$ cat src/rtl/argon_bus_sequencer.sv
// argon_bus_sequencer
// Buffers 16-bit transfer descriptors in a small FIFO and issues them one at a
// time onto the shared master bus transfer-select lines. Each transfer waits for
// the bus source's valid strobe, bounded by a timeout that raises a sticky error.
//
// Ports:
//   i_Clk, i_Reset        clock (rising edge), synchronous active-high reset
//   i_desc/i_desc_valid   descriptor push {write_id, write_cmd, read_id, read_cmd}
//   o_desc_ready          FIFO not full
//   i_bus_valid           bus source produced data this cycle
//   o_write_id/command,
//   o_read_id/command     registered bus selects
//   o_busy                FSM not idle or FIFO non-empty
//   o_error, o_err_desc   sticky timeout flag and the descriptor that timed out
//   i_err_clear           leaves the error state
//   o_xfer_count          completed transfers (wraps)
module argon_bus_sequencer #(
  parameter int         DEPTH   = 4,
  parameter int         TIMEOUT = 8,
  parameter logic [3:0] IDLE_ID = 4'h0
) (
  input  logic        i_Clk,
  input  logic        i_Reset,
  input  logic [15:0] i_desc,
  input  logic        i_desc_valid,
  output logic        o_desc_ready,
  input  logic        i_bus_valid,
  output logic [3:0]  o_write_id,
  output logic [3:0]  o_write_command,
  output logic [3:0]  o_read_id,
  output logic [3:0]  o_read_command,
  output logic        o_busy,
  output logic        o_error,
  output logic [15:0] o_err_desc,
  input  logic        i_err_clear,
  output logic [15:0] o_xfer_count
);

  typedef enum logic [1:0] {
    S_IDLE,
    S_ISSUE,
    S_ERROR
  } state_t;

  localparam int PW = $clog2(DEPTH);
  localparam int CW = PW + 1;
  localparam int WW = (TIMEOUT > 1) ? $clog2(TIMEOUT) : 1;
  localparam logic [WW-1:0] WAIT_LAST = WW'(TIMEOUT - 1);
  localparam logic [15:0]   IDLE_DESC = {IDLE_ID, 4'h0, IDLE_ID, 4'h0};

  logic [15:0]   mem [DEPTH];
  logic [PW-1:0] wr_ptr;
  logic [PW-1:0] rd_ptr;
  logic [CW-1:0] count;

  state_t        state;
  logic [15:0]   bus_q;
  logic [WW-1:0] wait_cnt;

  logic full;
  logic empty;
  logic do_push;
  logic do_pop;
  logic complete;

  assign full  = (count == CW'(DEPTH));
  assign empty = (count == '0);

  // No full-bypass: a pop in the same cycle does not make room for a push.
  assign o_desc_ready = !full;
  assign do_push      = i_desc_valid && !full;

  // A descriptor whose write_id is the idle ID only issues a command, so it
  // retires after one ISSUE cycle without waiting for the bus source.
  assign complete = (state == S_ISSUE) && (i_bus_valid || (bus_q[15:12] == IDLE_ID));
  assign do_pop   = !empty && ((state == S_IDLE) || complete);

  assign o_busy = (state != S_IDLE) || !empty;

  assign o_write_id      = bus_q[15:12];
  assign o_write_command = bus_q[11:8];
  assign o_read_id       = bus_q[7:4];
  assign o_read_command  = bus_q[3:0];

  // NOTE: FIFO storage has no reset; only the pointers and count define which
  // entries are valid, so clearing the array would cost logic for nothing.
  always_ff @(posedge i_Clk) begin
    if (do_push) begin
      mem[wr_ptr] <= i_desc;
    end
  end

  // NOTE: all state here uses non-blocking assignments so every branch reads
  // the pre-edge values of count, state and bus_q.
  always_ff @(posedge i_Clk) begin
    if (i_Reset) begin
      wr_ptr       <= '0;
      rd_ptr       <= '0;
      count        <= '0;
      state        <= S_IDLE;
      bus_q        <= IDLE_DESC;
      wait_cnt     <= '0;
      o_error      <= 1'b0;
      o_err_desc   <= '0;
      o_xfer_count <= '0;
    end else begin
      if (do_push) wr_ptr <= wr_ptr + PW'(1);
      if (do_pop)  rd_ptr <= rd_ptr + PW'(1);
      count <= count + CW'(do_push) - CW'(do_pop);

      case (state)
        S_IDLE: begin
          if (!empty) begin
            bus_q    <= mem[rd_ptr];
            wait_cnt <= '0;
            state    <= S_ISSUE;
          end
        end

        S_ISSUE: begin
          // Completion is tested before the timeout, so valid wins the race.
          if (complete) begin
            o_xfer_count <= o_xfer_count + 16'd1;
            wait_cnt     <= '0;
            if (!empty) begin
              bus_q <= mem[rd_ptr];
            end else begin
              bus_q <= IDLE_DESC;
              state <= S_IDLE;
            end
          end else if (wait_cnt == WAIT_LAST) begin
            o_error    <= 1'b1;
            o_err_desc <= bus_q;
            bus_q      <= IDLE_DESC;
            state      <= S_ERROR;
          end else begin
            wait_cnt <= wait_cnt + WW'(1);
          end
        end

        S_ERROR: begin
          if (i_err_clear) begin
            o_error <= 1'b0;
            state   <= S_IDLE;
          end
        end

        default: begin
          bus_q <= IDLE_DESC;
          state <= S_IDLE;
        end
      endcase
    end
  end

endmodule

$ cat config.mk
export PLATFORM = ihp-sg13g2
export DESIGN_NAME = argon_bus_sequencer
export DESIGN_NICKNAME = d
export VERILOG_FILES = /design/src/rtl/argon_bus_sequencer.sv
export SDC_FILE = /design/constraint.sdc
export NUM_CORES = 1
export LEC_CHECK = 0
export ABC_AREA = 1
export BUFFER_PORTS_ARGS = -buffer_cell sg13g2_buf_4
export CELL_PAD_IN_SITES_DETAIL_PLACEMENT = 1
export CELL_PAD_IN_SITES_GLOBAL_PLACEMENT = 2
export CORE_ASPECT_RATIO = 1.75
export CORE_MARGIN = 35
export CORE_UTILIZATION = 41
export CTS_CLUSTER_DIAMETER = 80
export CTS_CLUSTER_SIZE = 6
export DETAILED_ROUTE_END_ITERATION = 8
export GPL_ROUTABILITY_DRIVEN = 1
export HOLD_SLACK_MARGIN = 0.06
export PLACE_DENSITY_LB_ADDON = 0.1
export SYNTH_ARGS = -nofsm -noshare
export SYNTH_HDL_FRONTEND = slang
export SYNTH_SLANG_ARGS = --single-unit
$ cat constraint.sdc
create_clock -name i_Clk -period 2.8 [get_ports i_Clk]
set_input_delay 0.28 -clock i_Clk [delete_from_list [all_inputs] [get_ports i_Clk]]
set_output_delay 0.28 -clock i_Clk [all_outputs]
set_load 0.03 [all_outputs]
==> results of run 1 <==
-- cells in the final DEF (no fill, tap or decap), drive strengths merged --
cell type,count
xor2,2
nand2,78
inv,79
nand4,2
nor2,54
nor3,27
nand3,19
a21oi,83
dfrbpq,127
buf,170
and2,1
xnor2,2
nand2b,35
nor2b,11
o21ai,99
tiehi,127
a221oi,1
dlygate4sd3,1
-- power groups by stage --
stage,Combinational [mW],Clock [mW],Sequential [mW]
floorplan,0.933,0,3.45
global placement,1.45,0,3.43
detailed placement,1.50,0,3.45
CTS,1.51,2.39,3.44
global route,1.69,2.48,3.47
finish,1.48,2.37,3.43
-- how the worst max path moves through the flow --
stage	start	to	slack [ns]
6_report	wait_cnt[0]	o_err_desc[6]	1.22
5_1_grt	count[1]	mem[3][10]	1.03
4_1_cts	state[0]	o_xfer_count[15]	1.21
3_5_place_dp	i_bus_valid	o_xfer_count[15]	1.19
3_3_place_gp	i_bus_valid	o_xfer_count[15]	1.24
2_1_floorplan	o_xfer_count[3]	o_xfer_count[15]	1.46
-- area by class of cell --
type	count	area, um^2	area share, %
clock buffer	49	1500	10.7
clock inverter	1	5.44	0.0386
inverter	78	426	3.02
multi-input combinational	414	3610	25.6
sequential	127	6220	44.1
tie	127	922	6.54
timing repair buffer	122	1410	10.0
-- registers in the layout, summed over array words and instances, names as in the netlist, named ones only --
name	cells
o_error	1
rd_ptr	2
wait_cnt	3
count	3
o_xfer_count	16
o_err_desc	16
mem	64
wr_ptr	2
bus_q	16
state	2
-- per-layer routing --
layer,up-vias,share of wire (%),wire length [um],track usage [%]
Metal4,0,0.61,141,0
Metal3,16,41,9430,8.62
Metal2,2177,59,13500,15.4
Metal5,-,0,0,0
Metal1,2641,-,-,-
-- logic make-up after synthesis --
| family | count (synthesis) | share of synthesized area (%) |
|---|---|---|
| AO/OA/AOI/OAI | 183 | 15.8 |
| flip-flops | 127 | 59.1 |
| AND/OR/NAND/NOR | 227 | 17.9 |
| other | 1 | 0.0689 |
| XOR/XNOR | 4 | 0.551 |
| buffers and inverters | 115 | 6.60 |
-- tightest hold or removal path, delay by kind of cell --
| kind | cells | cell delay [ns] |
|---|---|---|
| buf+inv | 2 | 0.13 |
| compound gates | 1 | 0.07 |
==> results.toml, run 1 <==
[run_status]
status = "finished with violations"
violations = "max-fanout violations"

[clocking]
cts_root_buf = "buf_8"
clock_sinks = 127
cts_tree = "built"
cts.path.max_buffers = 3
h-tree-depth = 5
cts_buffers = 49
ctsHoldBuffers = 1
clk_latency_ns = 0.37
cts_setup_buffers = 0
ctsResizeCount = 0
path_clk_slew_ns = 0.02

[critical_path]
worstPathMaxFanout = 8
reg2reg_depth = 8
crit_buf_inv = 4
cp.arrival_ns = 1.82
path_depth = 8
timing_worst_setup_path_type = "flop to flop"
crit_slowest_cell = "nor2b_1"
critPathRequiredTime_ns = 3.04
rrSetupSlack_ns = 1.22
start_kind = "flop"
r2r-start = "wait_cnt[0]"
end_kind = "flop"
path_delay_family = "buffers and inverters"
critPathMaxStageDelay_ns = 0.31
cpMostUsedCell = "buf_1"
crit_chain = "inv_1 -> nor3_1 -> nor2b_1 -> buf_2 -> buf_1 -> buf_1 -> o21ai_1 -> a21oi_1"
worstReg2RegEnd = "o_err_desc[6]"

[timing]
timing.fmax_mhz = 635
finalClockSkew_ns = 0.00976
relSlewSlack_pct = 89.0
rsz0062_at_grt = "false"
drv_fanout = 1
finalCriticalPeriod_ns = 1.58
finalSetupTns_ns = 0
worst_slack_ns = 1.22
finalHoldViolCount = 0
whs_ns = 0.150
tightest_slew_ns = 0.276
setup_violations = 0
slew_viol_final = 0
period_share_pct = 56.3

[drt]
routedWlPerCell_um = 25.2
vias = 4834
routed_wl_mm = 23.1
antenna_left = 0
via_per_inst = 5.27
dr.pass1.iters = 4
drcViolationCount = 0
drtIter0Drc = 202

[yosys]
yosysSeqAreaShare_pct = 59.1
yosysMostFrequentCell = "dfrbpq_1"
yosys_most_used_dff = "dfrbpq_1"
synthCells = 657
ys_ff_latch = 127
yosys_warnings = 1
avgSynthCellArea_um2 = 16.0
synth_area_um2 = 10500
ys_top_cells_by_count = "dfrbpq_1 (127), o21ai_1 (99), a21oi_1 (83), inv_1 (77), nand2_1 (74)"
yosysTopAreaCell = "dfrbpq_1"
synth_cell_types = 23
yosysTopAreaCellShare_pct = 59.1
synth_area_leaders = "dfrbpq_1 (59%), o21ai_1 (8.5%), a21oi_1 (7.2%)"

[placed_design]
gp_congestion = 0.500
place_area_um2 = 12600
dp_hpwl_mm = 18.2
place.detailed.instances = 867
pre_cts_ws_ns = 1.19
port_buffers = 71

[final_layout]
final_cell_count_no_fill = 918
n_antenna_cell = 0
postLayoutCoreUtil_pct = 56.1
drive_above_1_share_pct = 14.7
n_fill_cell = 1684
area_delta_synth_final_pct = 33.9
final_area_um2 = 14100
nNetsFinal = 940

[floorplan]
rows = 55
die_area_um2 = 53900
io_pins = 72
dieWidth_um = 191
tap_cells = 0
start_util_pct = 41.9
die_h_um = 282
core_region_area_um2 = 25100

[power]
pwr-share-seq_pct = 47.1
leakagePower_nw = 698
power.total_mw = 7.28
vdd_drop_max_uv = 14100
power_frac_clock_pct = 32.5
pwr_density_cell_nw_per_um2 = 516
sw_frac_of_total_pct = 24.6
power_frac_comb_pct = 20.4
power_switching_mw = 1.79
p_int_mw = 5.49

[global_route]
grt_usage_pct = 5.84
grt_pass1_vias = 5245
grt_pass1_wl_mm = 36.3
grt_max_degree = 17
overflow = 0
antenna_found_initial = 0

[worst_hold_path]
holdPathStages = 3
hold_path.startpoint = "i_desc[5]"
min_path_type = "input port to flop"
hold_end = "mem[0][5]"

[job]
drv_cap = 0
No activity file was read; power rests on OpenSTA's default activity.
==> run 2, diff against run 1 <==
Settings changed: CORE_UTILIZATION 41 to 38.
Clock period 2.8 ns to 1.6 ns, I/O delays scaled along.
==> results.toml, run 2 (synthesis results as in run 1) <==
[run_status]
status = "finished with violations"
violations = "max-fanout violations"

[power]
leakagePower_nw = 793
vdd_drop_max_uv = 12300
pwr_density_cell_nw_per_um2 = 883

[critical_path]
worstReg2RegEnd = "o_xfer_count[15]"
worstPathMaxFanout = 5
crit_end = "o_xfer_count[15]"
critPathRequiredTime_ns = 1.84
rrSetupSlack_ns = 0.08
end_kind = "flop"
timing_worst_setup_path_type = "flop to flop"
critPathLaunch = "bus_q[15]"
r2r-start = "bus_q[15]"
reg2reg_depth = 10
start_kind = "flop"
cp.arrival_ns = 1.76

[final_layout]
largest-register = "mem"
final_common_cell = "tiehi"
drive_above_1_share_pct = 15.9
nNetsFinal = 978
largest_reg_flops = 64
area_delta_synth_final_pct = 38.7
n_antenna_cell = 0
layout_common_cells = "tiehi (127), dfrbpq_1 (121), o21ai_1 (99), a21oi_1 (83), inv_1 (78)"
n_fill_cell = 1825
final_area_um2 = 14600

[global_route]
grt_max_degree = 17
antenna_found_initial = 0
grt_pass1_vias = 5362
grt_pass1_wl_mm = 36.6
grt_usage_pct = 5.58
overflow = 0

[timing]
drv_fanout = 1
period_share_pct = 94.8
tightest_slew_ns = 0.328
whs_ns = 0.106
finalHoldViolCount = 0
relSlewSlack_pct = 86.9
timing.fmax_mhz = 659
slew_viol_final = 0
setup_violations = 0
worst_slack_ns = 0.0824
finalSetupTns_ns = 0
finalCriticalPeriod_ns = 1.52
finalClockSkew_ns = 0.0103

[floorplan]
core_region_area_um2 = 27100
tap_cells = 0
die_area_um2 = 56800
die_h_um = 290
dieWidth_um = 196
start_util_pct = 38.9
rows = 57
io_pins = 72

[drt]
via_per_inst = 5.22
dr_wl_metal3_mm = 9.41
wl_metal2_mm = 14.0
wl_metal4_um = 226
antenna_left = 0
drtIter0Drc = 158
routed_wl_mm = 23.6
routedWlPerCell_um = 24.7
dr.pass1.iters = 4
vias = 4990
drcViolationCount = 0

[clocking]
cts_tree = "built"
path_clk_slew_ns = 0.02
clock_sinks = 127
cts_root_buf = "buf_8"
h-tree-depth = 5
cts_buffers = 49
cts.path.max_buffers = 3
clk_latency_ns = 0.36

[placed_design]
dp_hpwl_mm = 18.6
place_area_um2 = 12700
gp_congestion = 0.531
port_buffers = 71
pre_cts_ws_ns = 0.0684

[job]
drv_cap = 0

[worst_hold_path]
min_path_type = "input port to flop"
-- run 2: repair_timing --
item,4_1_cts,5_1_grt
resized for setup,0,7
endpoints found under the setup margin,0,5
hold buffers,17,0
setup buffers,0,9
hold endpoints to repair,57,0
-- run 2: where the power goes --
group	total, mW	internal [mW]	switching, mW
registers	6.01	5.67	0.339
clock network	4.15	2.96	1.19
logic	2.75	1.11	1.64
total	12.9	9.74	3.16
-- run 2: final cells by class --
type	count	area [um^2]	area share (%)
Clock inverter	1	5.44	0.0373
Timing Repair Buffer	160	1900	13.0
Clock buffer	49	1500	10.3
Multi-Input combinational cell	414	3610	24.7
Inverter	78	426	2.92
Tie cell	127	922	6.31
Sequential cell	127	6230	42.7
-- run 2: critical path: stages (launching register included) --
cell,delay (ns)
dfrbpq_2,0.19
nor2_2,0.07
nand2_2,0.06
nand2_2,0.04
nand2_2,0.10
nor3_2,0.19
nand4_1,0.22
nor3_2,0.21
nand3_1,0.18
nand2b_2,0.05
nor2b_2,0.09
-- run 2: metal layers --
| layer | track usage, % | part of all wire, % | vias up |
|---|---|---|---|
| Metal3 | 8.01 | 40 | 36 |
| Metal1 | - | - | 2715 |
| Metal4 | 0 | 0.96 | 0 |
| Metal2 | 15.0 | 59 | 2239 |
| Metal5 | 0 | 0 | - |
-- run 2: how the worst min path moves through the flow --
| stage | startpoint | to | slack (ns) | cells after the start |
|---|---|---|---|---|
| global placement | mem[0][8] | mem[0][8] | 0.28 | 2 |
| global route | i_Reset | o_xfer_count[15] | 0.1 | 4 |
| finish | i_Reset | o_xfer_count[15] | 0.11 | 4 |
| floorplan | i_err_clear | o_error | 0.23 | 1 |
| CTS | i_Reset | o_xfer_count[15] | 0.10 | 4 |
| detailed placement | mem[1][13] | mem[1][13] | 0.28 | 2 |
-- run 2: stage by stage --
| stage | util (%) | total power [mW] | instances |
|---|---|---|---|
| 2_1_floorplan | - | 7.68 | 783 |
| 3_3_place_gp | 47.0 | 8.66 | 880 |
| 3_5_place_dp | 47.0 | 8.77 | 880 |
| 4_1_cts | 53.6 | 13.0 | 947 |
| 5_1_grt | 53.9 | 13.6 | 956 |
| 6_report | 53.9 | 12.9 | 956 |
==> run 3, diff against run 2 <==
Settings changed: CORE_UTILIZATION 38 to 35.
Clock period 1.6 ns to 1.23 ns, I/O delays scaled along.
==> results.toml, run 3 (synthesis results as in run 1) <==
[run_status]
status = "finished with violations"
violations = "max-fanout violations, negative setup slack"

[drt]
dr.pass1.iters = 4
wl_metal4_um = 112
wl_metal2_mm = 14.7
drtIter0Drc = 128
routedWlPerCell_um = 24.2
highest-signal-layer = "Metal4"
vias = 5174
via_per_inst = 5.08
dr_wl_metal3_mm = 9.86
routed_wl_mm = 24.7
antenna_left = 0
drcViolationCount = 0

[critical_path]
start_kind = "flop"
critPathLaunch = "bus_q[12]"
timing_worst_setup_path_type = "flop to flop"
path_depth = 15
critPathMaxStageDelay_ns = 0.18
rrSetupSlack_ns = -0.12
reg2reg_depth = 15
crit_chain = "nor2_2 -> nand2_2 -> nand2_2 -> nand2_2 -> buf_1 -> buf_2 -> inv_2 -> nand2_2 -> nand2_2 -> nand2_2 -> xnor2_1 -> nand2_2 -> nand2_2 -> xor2_1 -> nor2_1"
critPathRequiredTime_ns = 1.47
crit_buf_inv = 3
cpMostUsedCell = "nand2_2"
r2r-start = "bus_q[12]"
cp.arrival_ns = 1.59
path_delay_family = "simple AND/OR/NAND/NOR gates"
worstPathMaxFanout = 4
crit_end = "count[2]"
worstReg2RegEnd = "count[2]"
crit_slowest_cell = "dfrbpq_2"
end_kind = "flop"

[floorplan]
die_h_um = 299
tap_cells = 0
die_area_um2 = 60200
start_util_pct = 36.0
rows = 59
core_region_area_um2 = 29200
dieWidth_um = 201
io_pins = 72

[global_route]
antenna_found_initial = 0
grt_max_degree = 17
grt_usage_pct = 5.51
overflow = 0
grt_pass1_wl_mm = 37.8
grt_pass1_vias = 5609

[power]
vdd_drop_max_uv = 36300
leakagePower_nw = 866
power.total_mw = 17.8
pwr_density_cell_nw_per_um2 = 1130

[placed_design]
place.detailed.instances = 926
place_area_um2 = 13300
gp_congestion = 0.518
dp_hpwl_mm = 19.2
port_buffers = 71

[final_layout]
largest-register = "mem"
drive_above_1_share_pct = 25.0
n_fill_cell = 1964
final_cell_count_no_fill = 1019
postLayoutCoreUtil_pct = 53.8
layout_common_cells = "tiehi (127), dfrbpq_1 (116), o21ai_1 (99), buf_1 (82), buf_4 (79)"
nNetsFinal = 1037
final_area_um2 = 15700
largest_reg_flops = 64
final_common_cell = "tiehi"
area_delta_synth_final_pct = 49.2
n_antenna_cell = 0

[clocking]
cts_buffers = 49
clk_latency_ns = 0.37
cts_root_buf = "buf_8"
h-tree-depth = 5
cts.path.max_buffers = 3
path_clk_slew_ns = 0.03
cts_tree = "built"
clock_sinks = 127

[timing]
finalClockSkew_ns = 0.0131
drv_fanout = 1
period_share_pct = 110
slew_viol_final = 0
worst_slack_ns = -0.118
tightest_slew_ns = 0.253
setup_violations = 22
finalSetupTns_ns = -0.983
finalCriticalPeriod_ns = 1.35
finalHoldViolCount = 0
timing.fmax_mhz = 742
rsz0062_at_grt = "true"
relSlewSlack_pct = 89.9

[job]
drv_cap = 0

[worst_hold_path]
min_path_type = "input port to flop"
run 3: cell types whose count changed in the layout (fill, tap and decap cells not counted), moves of 7 or more:
cell / previous run / this run
buf_1: 61 / 82
buf_2: 7 / 25
a21oi_1: 83 / 66
a21oi_2: 0 / 17
nor2_1: 52 / 37
nor2_2: 2 / 17
nand2_1: 74 / 60
nand2_2: 4 / 18
buf_8: 36 / 47
inv_1: 78 / 70
inv_2: 1 / 9
buf_4: 72 / 79
run 3: worst min-delay path by stage:
stage | startpoint | end | slack [ns] | cells after the start
after floorplan | i_err_clear | o_error | 0.20 | 1
after global placement | mem[0][11] | mem[0][11] | 0.27 | 2
after detailed placement | mem[1][6] | mem[1][6] | 0.28 | 2
after CTS | i_Reset | state[0] | 0.09 | 3
after global routing | i_Reset | o_error | 0.11 | 5
final | i_Reset | state[0] | 0.11 | 3
run 3: cell type report:
| cell class | instances | area (um^2) | area share, % |
|---|---|---|---|
| clock buffers | 53 | 1530 | 9.76 |
| clock inverters | 1 | 5.44 | 0.0346 |
| inverters | 78 | 441 | 2.81 |
| multi-input cells | 414 | 3840 | 24.4 |
| flip-flops and latches | 127 | 6240 | 39.7 |
| tie cells | 127 | 922 | 5.86 |
| repair buffers | 219 | 2730 | 17.4 |
run 3: report_power, final:
group          switching [mW]  total, mW  internal [mW]
sequential              0.414       7.79           7.37
clock                    1.58       5.46           3.89
combinational            2.42       4.57           2.15
run 3: layer usage:
layer   global-route usage, %  vias to the layer above
Metal5                      0                        -
Metal4                      0                        0
Metal1                      -                     2849
Metal3                   8.02                       24
Metal2                   14.7                     2301
run 3: worst reg2reg max path: cells and delay by family, from the launching register on:
kind	cells	stage delay, ns
xor+xnor	2	0.23
flops	1	0.18
buf+inv	3	0.19
simple gates	10	0.61
run 3: stage by stage:
stage / hold slack (ns) / setup WS (ns)
finish: 0.110 / -0.118
floorplan: 0.195 / -0.0813
detailed placement: 0.279 / -0.135
CTS: 0.0929 / -0.107
global placement: 0.275 / -0.0910
global route: 0.110 / -0.249
run 3: timing repair:
| item | 4_1_cts | 5_1_grt |
|---|---|---|
| resized for setup | 45 | 44 |
| setup endpoints to repair | 78 | 94 |
| setup buffers | 7 | 13 |
| hold buffers | 20 | 0 |
| hold endpoints to repair | 70 | 0 |
| cloned | 0 | 0 |
| pin swaps | 11 | 16 |
